--- config.mk ---
export PLATFORM = ihp-sg13g2
export DESIGN_NAME = mem_bus_decoder
export DESIGN_NICKNAME = d
export VERILOG_FILES = /design/src/rtl/mem_bus_decoder.sv
export SDC_FILE = /design/constraint.sdc
export NUM_CORES = 1
export LEC_CHECK = 0
export ABC_AREA = 1
export BUFFER_PORTS_ARGS = -buffer_cell sg13g2_buf_2
export CAP_MARGIN = 20
export CELL_PAD_IN_SITES_DETAIL_PLACEMENT = 1
export CELL_PAD_IN_SITES_GLOBAL_PLACEMENT = 1
export CORE_MARGIN = 24
export CORE_UTILIZATION = 30
export CTS_CLUSTER_DIAMETER = 120
export DETAILED_ROUTE_END_ITERATION = 8
export HOLD_SLACK_MARGIN = 0.06
export PLACE_DENSITY = 0.64
export SYNTH_ARGS = -nofsm -noshare
export SYNTH_HDL_FRONTEND = slang
export SYNTH_SLANG_ARGS = --single-unit
--- constraint.sdc ---
create_clock -name CLK -period 2.3 [get_ports CLK]
set_clock_uncertainty 0.1 [all_clocks]
set_input_delay 0.23 -clock CLK [delete_from_list [all_inputs] [get_ports CLK]]
set_output_delay 0.23 -clock CLK [all_outputs]
set_load 0.005 [all_outputs]
--- src/rtl/mem_bus_decoder.sv ---
// Memory-bus decoder/responder: maps the core data port onto N slave regions
// by ADDR[31:16] tag, with registered chip selects, a READY timeout and an
// error log (last failing address plus a saturating error count).
module mem_bus_decoder #(
    parameter int unsigned                 NUM_REGIONS = 2,
    parameter logic [16*NUM_REGIONS-1:0]   REGION_BASE = {16'h1001, 16'h0040},
    parameter int unsigned                 TIMEOUT     = 16,
    parameter logic [31:0]                 ERR_RDATA   = 32'hDEADBEEF
) (
    input  logic                          CLK,
    input  logic                          RST,
    input  logic                          M_REQ,
    input  logic [31:0]                   M_ADDR,
    input  logic [1:0]                    M_WR_EN,
    input  logic [31:0]                   M_WDATA,
    output logic [31:0]                   M_RDATA,
    output logic                          M_ACK,
    output logic                          M_ERR,
    output logic [NUM_REGIONS-1:0]        S_CS,
    output logic [15:0]                   S_ADDR,
    output logic [1:0]                    S_WR_EN,
    output logic [31:0]                   S_WDATA,
    input  logic [32*NUM_REGIONS-1:0]     S_RDATA,
    input  logic [NUM_REGIONS-1:0]        S_READY,
    output logic [31:0]                   ERR_ADDR,
    output logic [7:0]                    ERR_CNT
);

    localparam int IW = (NUM_REGIONS > 1) ? $clog2(NUM_REGIONS) : 1;

    typedef enum logic [1:0] {ST_IDLE, ST_ACCESS, ST_RESP, ST_ERR} state_t;

    state_t                   state_q, state_d;
    logic [IW-1:0]            idx_q, idx_d;
    logic [NUM_REGIONS-1:0]   cs_q, cs_d;
    logic [31:0]              addr_q, addr_d;
    logic [1:0]               wr_q, wr_d;
    logic [31:0]              wdata_q, wdata_d;
    logic [31:0]              cnt_q, cnt_d;
    logic [31:0]              rdata_q, rdata_d;
    logic                     ack_q, ack_d;
    logic                     err_q, err_d;
    logic [31:0]              err_addr_q, err_addr_d;
    logic [7:0]               err_cnt_q, err_cnt_d;

    logic                     hit;
    logic [IW-1:0]            hit_idx;
    logic [NUM_REGIONS-1:0]   hit_cs;
    logic                     rdy_sel;
    logic [31:0]              rdata_sel;
    logic                     tmo;
    logic [7:0]               err_cnt_inc;

    // Tag decode; scanning downwards lets the lowest matching region win.
    always_comb begin
        hit     = 1'b0;
        hit_idx = '0;
        hit_cs  = '0;
        for (int i = NUM_REGIONS - 1; i >= 0; i--) begin
            if (M_ADDR[31:16] == REGION_BASE[16*i +: 16]) begin
                hit     = 1'b1;
                hit_idx = IW'(i);
            end
        end
        for (int i = 0; i < NUM_REGIONS; i++) begin
            hit_cs[i] = (hit_idx == IW'(i));
        end
    end

    // Only the latched region's READY/RDATA are looked at.
    always_comb begin
        rdy_sel   = 1'b0;
        rdata_sel = '0;
        for (int i = 0; i < NUM_REGIONS; i++) begin
            if (idx_q == IW'(i)) begin
                rdy_sel   = S_READY[i];
                rdata_sel = S_RDATA[32*i +: 32];
            end
        end
    end

    assign tmo         = (TIMEOUT != 0) && (cnt_q == TIMEOUT - 1);
    assign err_cnt_inc = (err_cnt_q == 8'hFF) ? err_cnt_q : err_cnt_q + 8'd1;

    // Next-state and registered-output logic; outputs take effect in the
    // state being entered, so ACK/ERR/CS never depend on combinational paths.
    always_comb begin
        state_d    = state_q;
        idx_d      = idx_q;
        cs_d       = cs_q;
        addr_d     = addr_q;
        wr_d       = wr_q;
        wdata_d    = wdata_q;
        cnt_d      = cnt_q;
        rdata_d    = rdata_q;
        ack_d      = 1'b0;
        err_d      = 1'b0;
        err_addr_d = err_addr_q;
        err_cnt_d  = err_cnt_q;
        case (state_q)
            ST_IDLE: begin
                if (M_REQ) begin
                    if (hit) begin
                        idx_d   = hit_idx;
                        cs_d    = hit_cs;
                        addr_d  = M_ADDR;
                        wr_d    = M_WR_EN;
                        wdata_d = M_WDATA;
                        cnt_d   = '0;
                        state_d = ST_ACCESS;
                    end else begin
                        err_addr_d = M_ADDR;
                        err_cnt_d  = err_cnt_inc;
                        rdata_d    = ERR_RDATA;
                        ack_d      = 1'b1;
                        err_d      = 1'b1;
                        state_d    = ST_ERR;
                    end
                end
            end
            ST_ACCESS: begin
                if (rdy_sel) begin
                    if (wr_q == 2'b00) rdata_d = rdata_sel;
                    ack_d   = 1'b1;
                    cs_d    = '0;
                    wr_d    = 2'b00;
                    state_d = ST_RESP;
                end else if (tmo) begin
                    err_addr_d = addr_q;
                    err_cnt_d  = err_cnt_inc;
                    rdata_d    = ERR_RDATA;
                    ack_d      = 1'b1;
                    err_d      = 1'b1;
                    cs_d       = '0;
                    wr_d       = 2'b00;
                    state_d    = ST_ERR;
                end else begin
                    cnt_d = cnt_q + 32'd1;
                end
            end
            ST_RESP: state_d = ST_IDLE;
            ST_ERR:  state_d = ST_IDLE;
            default: state_d = ST_IDLE;
        endcase
    end

    // State and output registers; async reset clears everything, aborting any access.
    always_ff @(posedge CLK or negedge RST) begin
        if (!RST) begin
            state_q    <= ST_IDLE;
            idx_q      <= '0;
            cs_q       <= '0;
            addr_q     <= '0;
            wr_q       <= 2'b00;
            wdata_q    <= '0;
            cnt_q      <= '0;
            rdata_q    <= '0;
            ack_q      <= 1'b0;
            err_q      <= 1'b0;
            err_addr_q <= '0;
            err_cnt_q  <= '0;
        end else begin
            state_q    <= state_d;
            idx_q      <= idx_d;
            cs_q       <= cs_d;
            addr_q     <= addr_d;
            wr_q       <= wr_d;
            wdata_q    <= wdata_d;
            cnt_q      <= cnt_d;
            rdata_q    <= rdata_d;
            ack_q      <= ack_d;
            err_q      <= err_d;
            err_addr_q <= err_addr_d;
            err_cnt_q  <= err_cnt_d;
        end
    end

    assign M_RDATA  = rdata_q;
    assign M_ACK    = ack_q;
    assign M_ERR    = err_q;
    assign S_CS     = cs_q;
    assign S_ADDR   = addr_q[15:0];
    assign S_WR_EN  = wr_q;
    assign S_WDATA  = wdata_q;
    assign ERR_ADDR = err_addr_q;
    assign ERR_CNT  = err_cnt_q;

endmodule

==> run metrics, run 1 <==
Worst Tran Pin Value 0.355 ns; first-pass GRT wire length roughly 63 mm; Yosys Warn Count 1; Pleak ~1.7 µW; largest family of logic cells by synthesized area simple AND/OR/NAND/NOR gates; Root Buffer buf_8; tap cells 0; Longest Clk Path Bufs 3; effective utilization at floorplan just over 30%; outcome finished, violations left; Yosys reg bits roughly 180; min-delay worst type input pin to flip-flop; max_cap viols 0; multiplexer area fraction after synthesis just under 5%; Period Utilization, post-route 92.7%; CTS tree built; vias around 7700; post-synth cell types 31; Nets 1511; CTS clock-pin slew for the worst setup and hold paths about 0.03 ns; H-tree levels 5; I/O Pins ~260; mean number of vias per cell between 5 and 6; max-fanout violation count 1; Slew Viols, Final 0; antenna diode count 0; DIE AREA about 0.073 mm²; Slew HR roughly 86%; vias in the first global route 8578; Crit. End Element flip-flop; sequential element share of the synthesized area 58.8%; cell count after synthesis around 890; minimum clock period between 2 and 2.5 ns; Crit Path Category input pin to flip-flop; post-synthesis compound-gate area fraction between 10% and 20%; layout cell share with drive strength beyond 1 24.5%; Fin Setup TNS 0 ns; Metal3 usage 12.9%; core box area around 0.048 mm²; port bufs 260; gr busiest metal Metal2; row cnt 57; RSZ-0062 raised after global routing false; Worst IR Drop VDD roughly 8.8 mV; drt first pass iters 4; Worst EP required roughly 2.5 ns; post-synthesis simple-gate area fraction a little under a fifth; insertion delay to the later sink of the worst-skew pair approximately 0.38 ns; CTS Sinks about 180; antenna violations before repair 0; Fin. Hold Viols 0; Routed WL per cell slightly above 30 µm; drt first-iter violations 254; Area Overhead vs Synth 44.0%; GR Util Metal2 about 18%; Post-Syn Area between 0.01 and 0.015 mm²; total track usage about 7.5%; largest cells by area after synthesis dfrbpq_1, nand2_1, o21ai_1, nor2_1, a21oi_1; XOR/XNOR share of the synthesized area less than 1%; WP data arrival about 2.3 ns; Metal4 GRT Util less than 1%; syn_area_per_cell approximately 17 µm²; global route total overflow 0; Non-Filler Instances approximately 1400; DRC viols 0; area share of the largest cell type after synthesis just under 60%; number of nets still failing antenna checks after routing 0; Final Core Density between 40 and 50%; Cells after DPL ~1200; DRT Wirelength about 42 mm; syn_nets about 1000; chip height ~270 µm; largest net degree at the start of global routing 17; nature of the critical path startpoint input pin; hpwl dp between 30 and 40 mm; Num CTS Buffers 49; violated checks max-fanout violations; Power Dens Cells approximately 480 mW/mm²; CP max FO 6; final setup vio count 0; GP Congestion around 0.60; Fmax achieved about 470 MHz; Synth area leader dfrbpq_1; Die X-Extent about 270 µm
==> per-stage QoR <==
step / hold WS [ns] / instance area, µm² / power [µW] / setup slack [ns]
3_5_place_dp: 0.169 / 17500 / 6900 / 0.115
4_1_cts: 0.0630 / 21200 / 10200 / 0.125
5_1_grt: 0.0796 / 21200 / 10600 / 0.0256
2_1_floorplan: 0.155 / 14700 / 5860 / 0.528
3_3_place_gp: 0.167 / 17500 / 6860 / 0.237
6_report: 0.0794 / 21200 / 10200 / 0.168
==> cell families (layout without fill, tap and decap cells) <==
group | after synthesis | after routing
flip-flops | 177 | 177
multiplexers | 40 | 40
AND/OR/NAND/NOR | 339 | 339
AO/OA/AOI/OAI | 176 | 176
XOR/XNOR | 4 | 4
buffers and inverters | 152 | 653
==> registers in the layout, indices dropped and copies added, names as in the netlist <==
name and count:
ERR_ADDR 32, ERR_CNT 8, M_ACK 1, M_ERR 1, M_RDATA 32, S_CS 2
S_WDATA 32, S_WR_EN 2, addr_q 32, cnt_q 32, idx_q 1, state_q 2
==> cell type report <==
class	instances	area, µm²
clock buffer	49	1500
clock inverter	15	81.6
fill	3268	26500
inverter	93	517
multi-input combinational	559	5100
sequential	177	8670
timing repair buffer	496	5350
==> placed cells by master, fill, tap and decap left out, drive strengths merged, types with 2 or more instances in the layout <==
master and instances:
buf 414, dfrbpq 177, nand2 151, dlygate4sd3 131
nor2 110, inv 108, o21ai 86, a21oi 85
mux2 40, nand3 26, nor3 23, nor2b 10
nand4 6, nand2b 5, nor4 4, xnor2 3
a221oi 3, nand3b 2, a21o 2
==> worst max-delay path, cell delays in order <==
cell	delay (ns)
dlygate4sd3_1	0.36
buf_2	0.09
nor2_1	0.16
nand2_1	0.10
nor2_2	0.08
nand3_1	0.16
a21oi_2	0.13
nand4_1	0.17
nor3_2	0.11
nand4_1	0.16
nor3_2	0.21
nand4_1	0.21
nand2_1	0.09
nor2b_2	0.04
==> metal layers <==
metal	routed length, µm	part of all wire [%]	vias up
Metal1	-	-	4009
Metal2	21700	52	3663
Metal3	20000	48	53
Metal4	349	0.83	0
Metal5	0	0	-
==> cell usage after synthesis <==
cell type and instances:
nor2_1 106, buf_4 1, nor2b_2 2, nand2_2 2, a21oi_1 83, nand2b_1 5, nor2b_1 8, or2_1 1
inv_2 3, nor4_1 4, a221oi_1 3, buf_1 56, mux2_1 40, nor3_1 20, nand3b_1 2, buf_8 1
nor2_2 4, nor3_2 3, buf_2 1, nand4_1 6, xnor2_1 3, dfrbpq_1 177, inv_4 1, xor2_1 1
nand3_1 26, inv_1 89, a21oi_2 2, and3_1 1, o21ai_1 86, a21o_1 2, nand2_1 149
==> path summary, 6_finish.rpt <==
path	cells after the start	startpoint	endpoint	slack (ns)
setup / recovery	14	M_ADDR[30]	cnt_q[28]$_DFFE_PN0P_	0.17
hold / removal	6	S_READY[1]	state_q[0]$_DFFE_PN0P_	0.08
setup reg to reg	12	idx_q$_DFFE_PN0P_	M_RDATA[19]$_DFFE_PN0P_	0.23
hold reg to reg	2	addr_q[31]$_DFFE_PN0P_	addr_q[31]$_DFFE_PN0P_	0.17
max in group asynchronous	4	RST	M_RDATA[11]$_DFFE_PN0P_	1.43
min in group asynchronous	2	RST	ERR_CNT[0]$_DFFE_PN0P_	0.11
==> repair_timing <==
| action | 4_1_cts | 5_1_grt |
|---|---|---|
| setup buffers | 0 | 5 |
| endpoints found under the hold margin | 120 | 0 |
| endpoints found under the setup margin | 0 | 11 |
| gates resized for setup | 0 | 1 |
| hold buffers | 131 | 0 |
==> power breakdown <==
group	internal (µW)	total, µW	switching (µW)
logic	889	1990	1100
clock network	2080	3140	1050
registers	4830	5030	200
total	7810	10200	2350
No activity file was read; power rests on OpenSTA's default activity.
==> run 2, diff against run 1 <==
--- a/config.mk
+++ b/config.mk
@@ -10,12 +10,11 @@
 export CAP_MARGIN = 20
 export CELL_PAD_IN_SITES_DETAIL_PLACEMENT = 1
 export CELL_PAD_IN_SITES_GLOBAL_PLACEMENT = 1
-export CORE_MARGIN = 24
 export CORE_UTILIZATION = 30
 export CTS_CLUSTER_DIAMETER = 120
 export DETAILED_ROUTE_END_ITERATION = 8
 export HOLD_SLACK_MARGIN = 0.06
-export PLACE_DENSITY = 0.64
+export PLACE_DENSITY = 0.69
 export SYNTH_ARGS = -nofsm -noshare
 export SYNTH_HDL_FRONTEND = slang
 export SYNTH_SLANG_ARGS = --single-unit
==> run 2 against run 1 <==
The flow still finishes with violations (max-fanout violations). Highest routed layer unchanged. Utilization is 1.4 points lower. Worst hold slack got worse by 0.0047 ns. Largest power group unchanged. Combinational power decreased by 3%. Clock power hardly changed. Wire length decreased by 3.5%. Sequential share of layout area up 0.58 points. Die area down 9.4%. Non-clock buffer count fell by 20.
==> run metrics, run 2 (same netlist as run 1, synthesis figures left out) <==
outcome finished, violations left; violated checks max-fanout violations; Die X-Extent 257 µm (-4.8%); mean number of vias per cell 5.50 (-1.1%); Worst Tran Pin Value 0.370 ns (+0.0152 ns); final setup vio count 0 (unchanged); largest net degree at the start of global routing 17 (unchanged); most common cell after layout, fill and taps aside buf_2; antenna diode count 0 (unchanged); vias in the first global route 8364 (-2.5%); CP max FO 6 (unchanged); Slew HR 85.3% (-0.61 points); layout cell share with drive strength beyond 1 24.5% (+0.065 points); global route total overflow 0 (unchanged); Fin. Hold Viols 0 (unchanged); Nets 1491 (-1.3%); effective utilization at floorplan 30.4% (-0.53 points); WL Metal2 21.7 mm (+0.12%); Area Overhead vs Synth 42.0%; Gate power share 19.1% (-0.5 points); minimum clock period 2.16 ns (+0.0326 ns); drt first-iter violations 247 (-2.8%); Sw Share 23.2% (+0.086 points); max_cap viols 0 (unchanged); number of nets still failing antenna checks after routing 0 (unchanged); Longest Clk Path Bufs 3 (unchanged); Worst EP required 2.44 ns (-0.02 ns); nature of the critical path startpoint input pin; Worst R2R Start state_q[0]$_DFFE_PN0P_; Crit. Startpoint M_ADDR[27]; P_int 7750 µW (-0.69%); crit path buf inv count 3 (+1); Final Core Density 43.1% (-1.4 points); Metal3 wire length 18.7 mm (-6.6%); Period Utilization, post-route 94.1% (+1.4 points); DR WL Metal4 187 µm (-46%); CP peak stage delay 0.39 ns (+0.03 ns); highest-count cells in the layout ignoring fill and taps buf_2, dfrbpq_1, nand2_1; Crit Path Category input pin to flip-flop; WP data arrival 2.30 ns (about the same); CTS tree built; Num CTS Buffers 49 (unchanged); H-tree levels 5 (unchanged); drt first pass iters 4 (unchanged); DRC viols 0 (unchanged); port bufs 260 (unchanged); Cell Chain, Critical Path dlygate4sd3_1, buf_2, or2_1, nor3_2, nand3_1, buf_4, a21oi_2, nand4_1, nor3_2, nand4_1, nor3_2, nand3_1, nand2_1, nor2b_2; pre-CTS setup slack 0.0884 ns (-0.0269 ns); total track usage 8.01% (+0.48 points); insertion delay to the later sink of the worst-skew pair 0.36 ns (-0.02 ns); critical path's slowest cell dlygate4sd3_1; Slew Viols, Final 0 (unchanged); CTS Sinks 177 (unchanged); clock share of power 31.0% (about the same); first-pass GRT wire length 61.3 mm (-2.1%); Worst IR Drop VDD 22.7 mV (+160%); CTS clock-pin slew for the worst setup and hold paths 0.03 ns (about the same); chip height 257 µm (-4.8%); GP Congestion 0.558 (-6.9%); cell area after layout 0.0209 mm² (-1.4%); Fin Setup TNS 0 ns (unchanged); vias 7530 (-2.5%); Pleak 1.75 µW (+3.8%); row cnt 58 (+1.8%); most repeated library cell on the critical path nor3_2; Crit. End Element flip-flop; CP delay by family, top simple AND/OR/NAND/NOR gates; I/O Pins 261 (unchanged); DIE AREA 0.0659 mm² (-9.4%); Fmax achieved 462 MHz (-1.5%); core box area 0.0485 mm² (+1.8%); DRT Wirelength 40.6 mm (-3.5%); final worst slack 0.136 ns (-0.0326 ns); max-fanout violation count 1 (unchanged); min-delay worst type input pin to flip-flop; Psw 2350 µW (-0.21%); hpwl dp 29.7 mm (-4.8%); antenna violations before repair 0 (unchanged); Flop pwr share 49.8% (+0.3 points); HP Start S_READY[0]; tap cells 0 (unchanged); Power Dens Cells 483 mW/mm² (+0.86%); Routed WL per cell 29.7 µm (-2.1%); Area after DPL 0.0174 mm² (-0.49%); Root Buffer buf_8
run 2: power groups by stage:
stage / clock network [µW] / registers [µW] / logic, µW
after floorplan: 0 / 5040 / 817
after global placement: 0 / 5050 / 1760
after detailed placement: 0 / 5070 / 1770
after CTS: 3180 / 5040 / 1950
after global routing: 3320 / 5080 / 2150
final: 3130 / 5040 / 1930
run 2: layout make-up:
cell class                 count  area (µm²)
fill                        3349       27600
clock inverter                15        81.6
timing repair buffer         476        5050
sequential                   177        8670
multi-input combinational    559        5100
inverter                      93         517
clock buffer                  49        1500
run 2: worst register-to-register path, stage by stage (launching register included):
cell and delay [ns]:
dfrbpq_1 0.20, inv_2 0.04, nor2_2 0.16, inv_2 0.06, nor2_1 0.08, buf_1 0.20, buf_1 0.19, buf_1 0.19
nand2_1 0.10, a21oi_1 0.10, dlygate4sd3_1 0.41, a21oi_1 0.07
run 2: layer usage:
layer | vias up | part of all wire, % | track usage (%)
Metal2 | 3530 | 53 | 19.3
Metal5 | - | 0 | 0
Metal3 | 39 | 46 | 13.3
Metal4 | 0 | 0.46 | 0
Metal1 | 3961 | - | -
run 2: worst paths after layout:
check / endpoint / slack [ns] / cells past startpoint
min in group asynchronous: ERR_CNT[6]$_DFFE_PN0P_ / 0.17 / 2
max in group asynchronous: cnt_q[15]$_DFFE_PN0P_ / 1.34 / 4
max: cnt_q[28]$_DFFE_PN0P_ / 0.14 / 14
max reg2reg: M_RDATA[15]$_DFFE_PN0P_ / 0.28 / 11
min: state_q[0]$_DFFE_PN0P_ / 0.07 / 4
min reg2reg: addr_q[27]$_DFFE_PN0P_ / 0.18 / 2
run 2: metrics by stage:
step                instances  hold slack (ns)  power [µW]
CTS                      1366           0.0656       10200
global route             1369           0.0748       10600
finish                   1369           0.0747       10100
detailed placement       1184            0.170        6840
floorplan                 888            0.155        5860
global placement         1184            0.165        6810
run 2: repair_timing:
item                                   CTS  global route
gates resized for setup                  0             1
endpoints found under the hold margin  110             0
setup buffers                            0             3
setup endpoints to repair                0             7
hold buffers                           118             0
==> run 3, diff against run 2 <==
--- a/config.mk
+++ b/config.mk
@@ -10,11 +10,11 @@
 export CAP_MARGIN = 20
 export CELL_PAD_IN_SITES_DETAIL_PLACEMENT = 1
 export CELL_PAD_IN_SITES_GLOBAL_PLACEMENT = 1
-export CORE_UTILIZATION = 30
+export CORE_UTILIZATION = 41
 export CTS_CLUSTER_DIAMETER = 120
 export DETAILED_ROUTE_END_ITERATION = 8
 export HOLD_SLACK_MARGIN = 0.06
-export PLACE_DENSITY = 0.69
+export PLACE_DENSITY = 0.88
 export SYNTH_ARGS = -nofsm -noshare
 export SYNTH_HDL_FRONTEND = slang
 export SYNTH_SLANG_ARGS = --single-unit
==> constraint.sdc (replaced) <==
create_clock -name CLK -period 2.3 [get_ports CLK]
set_clock_uncertainty 0.1 [all_clocks]
set_input_delay 0.69 -clock CLK [delete_from_list [all_inputs] [get_ports CLK]]
set_output_delay 0.69 -clock CLK [all_outputs]
set_load 0.02 [all_outputs]
==> run 3 against run 2 <==
The flow still finishes with violations (max-fanout violations). Combinational power up 10%. Clock-buffer cell count unchanged. Clock power about the same. Wire length shrank 7.3%. First-iteration DRC count grew 22%. Non-clock buffer count decreased by 101. Via count down 2.5%. Setup slack better by 0.076 ns. Sequential power hardly changed. Critical path type unchanged. Highest routed layer unchanged.
==> run metrics, run 3 (same netlist as run 1, synthesis figures left out) <==
Root Buffer buf_8; GP Congestion 0.592 (+6.0%); max-fanout violation count 1 (unchanged); post-cts hold buffer count 0 (-100%); Num CTS Buffers 49 (unchanged); first-pass GRT wire length 57.6 mm (-6.0%); Psw 2580 µW (+9.8%); fill cell count 2373 (-29%); min-delay worst type flip-flop to flip-flop; minimum clock period 2.09 ns (-0.0758 ns); tap cells 0 (unchanged); CTS tree built; I/O Pins 261 (unchanged); CTS clock-pin slew for the worst setup and hold paths 0.03 ns (about the same); total track usage 9.78% (+1.8 points); chip height 225 µm (-12%); nature of the critical path startpoint input pin; H-tree levels 5 (unchanged); insertion delay to the later sink of the worst-skew pair 0.37 ns (about the same); final worst slack 0.211 ns (+0.0758 ns); WP data arrival 2.23 ns (-0.07 ns); P_int 7690 µW (-0.76%); core box area 0.0350 mm² (-28%); vias in the first global route 7877 (-5.8%); Area after DPL 0.0176 mm² (+1.5%); CTS resizes 0 (unchanged); most common cell after layout, fill and taps aside buf_2; Crit Path Category input pin to flip-flop; row cnt 49 (-16%); hpwl dp 29.7 mm (about the same); highest-count cells in the layout ignoring fill and taps buf_2, dfrbpq_1, nand2_1; port bufs 260 (unchanged); Power Dens Cells 534 mW/mm² (+11%); DRC viols 0 (unchanged); Longest Clk Path Bufs 3 (unchanged); max_cap viols 0 (unchanged); Metal3 usage 15.4% (+2.1 points); cell area after layout 0.0192 mm² (-8.1%); effective utilization at floorplan 42.1% (+12 points); Crit. End Element flip-flop; Sw Share 25.1% (+1.9 points); layout cell share with drive strength beyond 1 27.5% (+3.0 points); Worst EP required 2.45 ns (about the same); Routed WL per cell 29.7 µm (+0.13%); final setup vio count 0 (unchanged); antenna violations before repair 0 (unchanged); Period Utilization, post-route 90.8% (-3.3 points); Die X-Extent 225 µm (-12%); Worst IR Drop VDD 7.64 mV (-66%); Pleak 0.977 µW (-44%); DRT Wirelength 37.6 mm (-7.3%); drt first pass iters 4 (unchanged); Gate power share 20.7% (+1.6 points); GR Util Metal2 24.7% (+5.4 points); DIE AREA 0.0504 mm² (-23%); violated checks max-fanout violations; Worst Tran Pin Value 0.373 ns (+0.00295 ns); CTS Sinks 177 (unchanged); Nets 1390 (-6.8%); mean number of vias per cell 5.79 (+5.2%); R2R cell count 13 (+2); largest net degree at the start of global routing 17 (unchanged); Flop pwr share 49.2% (-0.6 points); hold depth 2 (-2); Slew Viols, Final 0 (unchanged); Fin. Hold Viols 0 (unchanged); antenna diode count 0 (unchanged); gr busiest metal Metal2; pre-CTS setup slack -0.153 ns (-0.241 ns); CP max FO 4 (-2); Slew HR 85.1% (-0.12 points); vias 7339 (-2.5%); Fmax achieved 479 MHz (+3.6%); global route total overflow 0 (unchanged); RSZ-0062 raised after global routing false; drt first-iter violations 301 (+22%); Area Overhead vs Synth 30.4%; clock share of power 30.1% (-0.9 points); Metal4 GRT Util 0.00867% (+0.0087 points); outcome finished, violations left; number of nets still failing antenna checks after routing 0 (unchanged); Setup Buffers After CTS 0 (unchanged)
-- run 3: cell count changes in the layout (fill, tap and decap cells not counted), sizes merged --
| cell | previous run | this run |
|---|---|---|
| buf | 407 | 424 |
| dlygate4sd3 | 118 | 0 |
-- run 3: layer usage --
| metal | wire length, µm | vias up |
|---|---|---|
| Metal3 | 16900 | 128 |
| Metal1 | - | 3769 |
| Metal5 | 0 | - |
| Metal2 | 19900 | 3442 |
| Metal4 | 873 | 0 |
-- run 3: critical path, cell delays in order --
cell     delay (ns)
buf_2          0.06
nor2_1         0.14
nand2_1        0.10
nor2_2         0.08
nand3_1        0.15
a21oi_2        0.09
nand4_1        0.17
nor3_2         0.12
nand4_1        0.16
nor3_2         0.15
buf_2          0.13
inv_1          0.05
o21ai_1        0.09
a21oi_1        0.04
-- run 3: worst paths after layout --
| check | from | endpoint | slack [ns] |
|---|---|---|---|
| setup / recovery | M_ADDR[30] | cnt_q[23]$_DFFE_PN0P_ | 0.21 |
| hold / removal | addr_q[20]$_DFFE_PN0P_ | addr_q[20]$_DFFE_PN0P_ | 0.18 |
| setup reg to reg | cnt_q[15]$_DFFE_PN0P_ | M_RDATA[30]$_DFFE_PN0P_ | 0.29 |
| hold reg to reg | addr_q[20]$_DFFE_PN0P_ | addr_q[20]$_DFFE_PN0P_ | 0.18 |
| max in group asynchronous | RST | cnt_q[22]$_DFFE_PN0P_ | 1.02 |
| min in group asynchronous | RST | ERR_CNT[0]$_DFFE_PN0P_ | 0.62 |
-- run 3: power groups by stage --
stage          sequential (µW)  combinational, µW  clock [µW]
3_3_place_gp              5060               2040           0
5_1_grt                   5090               2340        3260
2_1_floorplan             5310                815           0
6_report                  5050               2130        3100
4_1_cts                   5050               2150        3120
3_5_place_dp              5080               2120           0
-- run 3: metrics by stage --
stage	util, %	hold slack (ns)	setup TNS (ns)	power [µW]	instances
CTS	54.9	0.181	0	10300	1268
detailed placement	50.4	0.170	-1.17	7200	1204
global route	54.9	0.194	0	10700	1268
global placement	50.4	0.165	-0.196	7100	1204
floorplan	-	0.155	0	6130	888
finish	54.9	0.177	0	10300	1268
-- run 3: final cells by class --
| class | count | area (µm²) | share of cell area [%] |
|---|---|---|---|
| flip-flops and latches | 177 | 8670 | 45.1 |
| inverters | 93 | 517 | 2.69 |
| clock buffers | 49 | 1500 | 7.82 |
| clock inverters | 15 | 81.6 | 0.425 |
| multi-input cells | 559 | 5100 | 26.5 |
| repair buffers | 375 | 3350 | 17.4 |
